--- config.mk ---
export PLATFORM = ihp-sg13g2
export DESIGN_NAME = reorder_buffer
export DESIGN_NICKNAME = d
export VERILOG_FILES = /design/src/rtl/reorder_buffer.sv
export SDC_FILE = /design/constraint.sdc
export NUM_CORES = 1
export LEC_CHECK = 0
export BUFFER_PORTS_ARGS = -buffer_cell sg13g2_buf_4
export CORE_AREA = 18 18 294 214
export CTS_BUF_LIST = sg13g2_buf_8
export CTS_CLUSTER_SIZE = 7
export DETAILED_ROUTE_END_ITERATION = 12
export DIE_AREA = 0 0 312 232
export PLACE_DENSITY = 0.95
export SKIP_CTS_REPAIR_TIMING = 1
export SLEW_MARGIN = 20
export SYNTH_ARGS = -nofsm -noshare
export SYNTH_HDL_FRONTEND = slang
export SYNTH_SLANG_ARGS = --single-unit
--- constraint.sdc ---
create_clock -name clock -period 16.07 [get_ports clock]
set_input_delay 0 -clock clock [delete_from_list [all_inputs] [get_ports clock]]
set_output_delay 0 -clock clock [all_outputs]
set_load 0.05 [all_outputs]
--- src/rtl/reorder_buffer.sv ---
//==============================================================================
// Module      : reorder_buffer
// Description : Circular in-order reorder buffer. It allocates entries at the
//               tail, captures CDB results, and retires completed entries from
//               the head. Defining ROB_SQUASH_EN adds a flush input, squash.
// Revision    : 1.0  initial release
//==============================================================================
`default_nettype none

module reorder_buffer #(
    parameter int ROB_DEPTH = 8,
    parameter int REG_LEN   = 5,
    parameter int XLEN      = 32,
    parameter int TAG_W     = $clog2(ROB_DEPTH)
) (
    input  logic               clock,
    input  logic               reset,
`ifdef ROB_SQUASH_EN
    input  logic               squash,
`endif
    input  logic               dispatch_valid,
    input  logic [REG_LEN-1:0] dispatch_dest,
    output logic               dispatch_ready,
    output logic [TAG_W-1:0]   dispatch_tag,
    input  logic               cdb_valid,
    input  logic [TAG_W-1:0]   cdb_tag,
    input  logic [XLEN-1:0]    cdb_value,
    input  logic [TAG_W-1:0]   rs1_tag,
    input  logic [TAG_W-1:0]   rs2_tag,
    output logic [XLEN-1:0]    rs1_value,
    output logic [XLEN-1:0]    rs2_value,
    output logic               rs1_done,
    output logic               rs2_done,
    output logic               retire,
    output logic [TAG_W-1:0]   head_idx,
    output logic [REG_LEN-1:0] retire_dest,
    output logic [XLEN-1:0]    retire_value,
    output logic               full,
    output logic               empty
);

    localparam logic [TAG_W:0] DEPTH_CNT = (TAG_W+1)'(ROB_DEPTH);

    logic [ROB_DEPTH-1:0] busy_q, busy_d;
    logic [ROB_DEPTH-1:0] complete_q, complete_d;
    logic [REG_LEN-1:0]   dest_q  [ROB_DEPTH];
    logic [REG_LEN-1:0]   dest_d  [ROB_DEPTH];
    logic [XLEN-1:0]      value_q [ROB_DEPTH];
    logic [XLEN-1:0]      value_d [ROB_DEPTH];
    logic [TAG_W-1:0]     head_q, head_d;
    logic [TAG_W-1:0]     tail_q, tail_d;
    logic [TAG_W:0]       count_q, count_d;
    logic                 alloc;

    assign full           = (count_q == DEPTH_CNT);
    assign empty          = (count_q == '0);
    assign dispatch_ready = ~full;
    assign dispatch_tag   = tail_q;
    assign head_idx       = head_q;
    assign retire         = busy_q[head_q] & complete_q[head_q];
    assign retire_dest    = dest_q[head_q];
    assign retire_value   = value_q[head_q];
    assign rs1_done       = busy_q[rs1_tag] & complete_q[rs1_tag];
    assign rs2_done       = busy_q[rs2_tag] & complete_q[rs2_tag];
    assign rs1_value      = value_q[rs1_tag];
    assign rs2_value      = value_q[rs2_tag];

    // A full ROB blocks dispatch even when the head retires this cycle.
    assign alloc = dispatch_valid & ~full;

    always_comb begin
        busy_d     = busy_q;
        complete_d = complete_q;
        dest_d     = dest_q;
        value_d    = value_q;
        head_d     = head_q;
        tail_d     = tail_q;
        count_d    = count_q;

        if (cdb_valid && busy_q[cdb_tag]) begin
            complete_d[cdb_tag] = 1'b1;
            value_d[cdb_tag]    = cdb_value;
        end

        if (retire) begin
            busy_d[head_q]     = 1'b0;
            complete_d[head_q] = 1'b0;
            head_d             = head_q + TAG_W'(1);
        end

        // Applied last so a fresh allocation always starts incomplete.
        if (alloc) begin
            busy_d[tail_q]     = 1'b1;
            complete_d[tail_q] = 1'b0;
            dest_d[tail_q]     = dispatch_dest;
            tail_d             = tail_q + TAG_W'(1);
        end

        case ({alloc, retire})
            2'b10:   count_d = count_q + (TAG_W+1)'(1);
            2'b01:   count_d = count_q - (TAG_W+1)'(1);
            default: count_d = count_q;
        endcase

`ifdef ROB_SQUASH_EN
        if (squash) begin
            busy_d     = '0;
            complete_d = '0;
            head_d     = '0;
            tail_d     = '0;
            count_d    = '0;
        end
`endif
    end

    always_ff @(posedge clock or posedge reset) begin
        if (reset) begin
            busy_q     <= '0;
            complete_q <= '0;
            head_q     <= '0;
            tail_q     <= '0;
            count_q    <= '0;
            for (int i = 0; i < ROB_DEPTH; i++) begin
                dest_q[i]  <= '0;
                value_q[i] <= '0;
            end
        end else begin
            busy_q     <= busy_d;
            complete_q <= complete_d;
            head_q     <= head_d;
            tail_q     <= tail_d;
            count_q    <= count_d;
            for (int i = 0; i < ROB_DEPTH; i++) begin
                dest_q[i]  <= dest_d[i];
                value_q[i] <= value_d[i];
            end
        end
    end

endmodule

`default_nettype wire

==> results.toml <==
[critical_path]
ff2ff_setup_slack_ns = 14.03
worst_path_largest_cell_delay_ns = 0.75
crit_path_end_kind = "primary output"
cp_data_arrival_time_ns = 2.46
cp_max_fo = 8
crit_chain = "inv_1 -> nor3_1 -> buf_1 -> a22oi_1 -> o21ai_1 -> buf_4"
critPathLaunchType = "register"
worstSetupPathType = "reg -> out"
cpMaxStageDelayCell = "nor3_1"
cpLargestDelayFamily = "buffers and inverters"
path_buf_inv = 3
crit_required_ns = 16.07

[yosys]
ys_warn_count = 1
yosysSeqAreaShare_pct = 46.2
postSynthAreaPerCell_sq_um = 24.9
synthFlopType = "dfrbpq_1"
syn_area_sq_mm = 0.0342
ys_ff_latch = 322
syn_nets = 1422
yosysUniqueCellTypes = 33
synthesis.instances = 1372

[final_layout]
area_delta_synth_final_pct = 10.7
diodes = 0
num-nets-final = 1685
final_layout_size_suffix_gt1_share_pct = 13.9
utilization_pct = 71.3
final_common_cell = "mux2_1"
layout_common_cells = "434 x mux2_1, 322 x dfrbpq_1, 190 x buf_1"

[floorplan]
num_tap_cells = 0
core_sq_mm = 0.0531
start_util_pct = 64.4
ios = 163
die_h_microns = 232
die_x_microns = 312
rows = 51
die_area_sq_mm = 0.0724

[drt]
vias = 13500
drt-total-wl_mm = 76.4
drc = 0
drt-wirelength-per-cell_microns = 46.7
firstDrtPassIters = 4
final_antenna_net_count = 0
dr.first_iter.drc_count = 1104
via_per_inst = 8.27

[global_route]
grt_overflow_total = 0
antenna_found_initial = 0
grt_use_total_pct = 13.4
first_global_vias = 13800
grt_max_degree = 9
grt_pass1_wl_mm = 113

[sta]
tns_ns = 0
finalSetupViolations = 0
timing.final.crit_share_pct = 15.3
fmax_mhz = 407
drv_fanout = 0
slew_viol_final = 0
clock_skew_ns = 0.00851
hold_viol = 0
relSlewSlack_pct = 59.1
worst_slew_pin_slew_ns = 1.03
layout_min_cycle_time_ns = 2.46
holdWs_ns = 0.0455
rsz0062_at_grt = "no"

[power]
ir_drop_uv = 589
clkPwrFrac_pct = 25.0
comb_power_share_pct = 11.4
power_density_mw_per_mm2 = 49.7
p_int_mw = 1.53
p_seq_share_pct = 63.6
power_switching_mw = 0.344
p_sw_share_pct = 18.3
p_leak_nw = 1270

[cts]
cts_buffer_depth = 3
cts.htree.levels = 3
clkSinkCount = 322
cts_root_buf = "buf_8"
cts_buffers = 55
clk_pin_slew_worst_paths_ns = 0.03
cts_tree = "built"
clkLatencyLatePin_ns = 0.30

[hold_path]
min_path_type = "in -> async"

[run_status]
status = "finished clean"

[placement]
dp_hpwl_mm = 56.5
portBuffers = 162
gp_congestion = 0.522

[flow_run]
maxCapViolations = 0
synth_stat cells (11+ instances only):
master	n	area (sq um)
a221oi_1	57	827
a22oi_1	42	456
nor2_1	17	123
nand2b_1	12	109
dfrbpq_1	322	15800
mux4_1	143	5450
nand2_1	18	131
mux2_1	434	7870
buf_4	18	261
buf_1	88	639
o21ai_1	43	390
buf_8	21	495
nand3_1	14	127
a21o_1	11	140
buf_2	54	490
logic make-up after synthesis:
group,after synthesis,synth area share [%]
AOI/OAI and AO/OA,159,5.46
buffers and inverters,196,6.12
and+or+nand+nor,111,2.98
muxes,577,39.0
xor gates and xnor gates,7,0.297
DFF,322,46.2
metrics by stage:
stage | power (mW) | setup WS, ns | instance area, sq um | std cells
finish | 1.88 | 13.61 | 37900 | 1635
global route | 1.92 | 13.47 | 37900 | 1635
CTS | 1.87 | 13.64 | 37200 | 1597
detailed placement | 1.41 | 13.99 | 35900 | 1540
global placement | 1.40 | 14.05 | 35900 | 1540
floorplan | 1.37 | 10.44 | 34200 | 1372
cell type report:
cell class / count / area (sq um)
Multi-Input combinational cell: 854 / 16300
Fill cell: 2015 / 15300
Inverter: 12 / 70.8
Sequential cell: 322 / 15800
Timing Repair Buffer: 390 / 4350
Clock buffer: 57 / 1340
power by group through the flow:
stage               Sequential, mW  Clock [mW]  Combinational (mW)
floorplan                     1.21           0               0.160
global placement              1.20           0               0.202
detailed placement            1.20           0               0.206
CTS                           1.19       0.464               0.207
global route                  1.20       0.493               0.225
finish                        1.20       0.470               0.215
per-layer routing:
metal,share of wire (%),wire [microns],vias up,GRT usage [%]
Metal4,5.2,3990,9,0.902
Metal5,0.12,89,-,0
Metal2,49,37600,6687,31.9
Metal3,45,34800,609,21.8
Metal1,-,-,6211,-
flip-flops by register name (all words and copies together), names as in the netlist:
register / count
value_q: 256
dest_q: 40
busy_q: 8
complete_q: 8
count_q: 4
dispatch_tag: 3
head_idx: 3
worst reg2reg max path: stages (launching register included):
cell,delay (ns)
dfrbpq_1,0.19
nand3_1,0.12
o21ai_1,0.07
a22oi_1,0.15
nor4_2,0.50
buf_1,0.39
buf_1,0.28
mux2_1,0.21
worst paths after layout:
check | cells past startpoint | from | to
setup / recovery | 6 | head_idx[0] | retire_value[1]
max in group asynchronous | 8 | reset | value_q[92]
min in group clock | 4 | cdb_valid | value_q[55]
setup reg to reg | 7 | busy_q[7] | value_q[45]
hold / removal | 2 | reset | value_q[174]
hold reg to reg | 2 | busy_q[6] | busy_q[6]
Note: power is estimated with default switching activity, not from simulation.
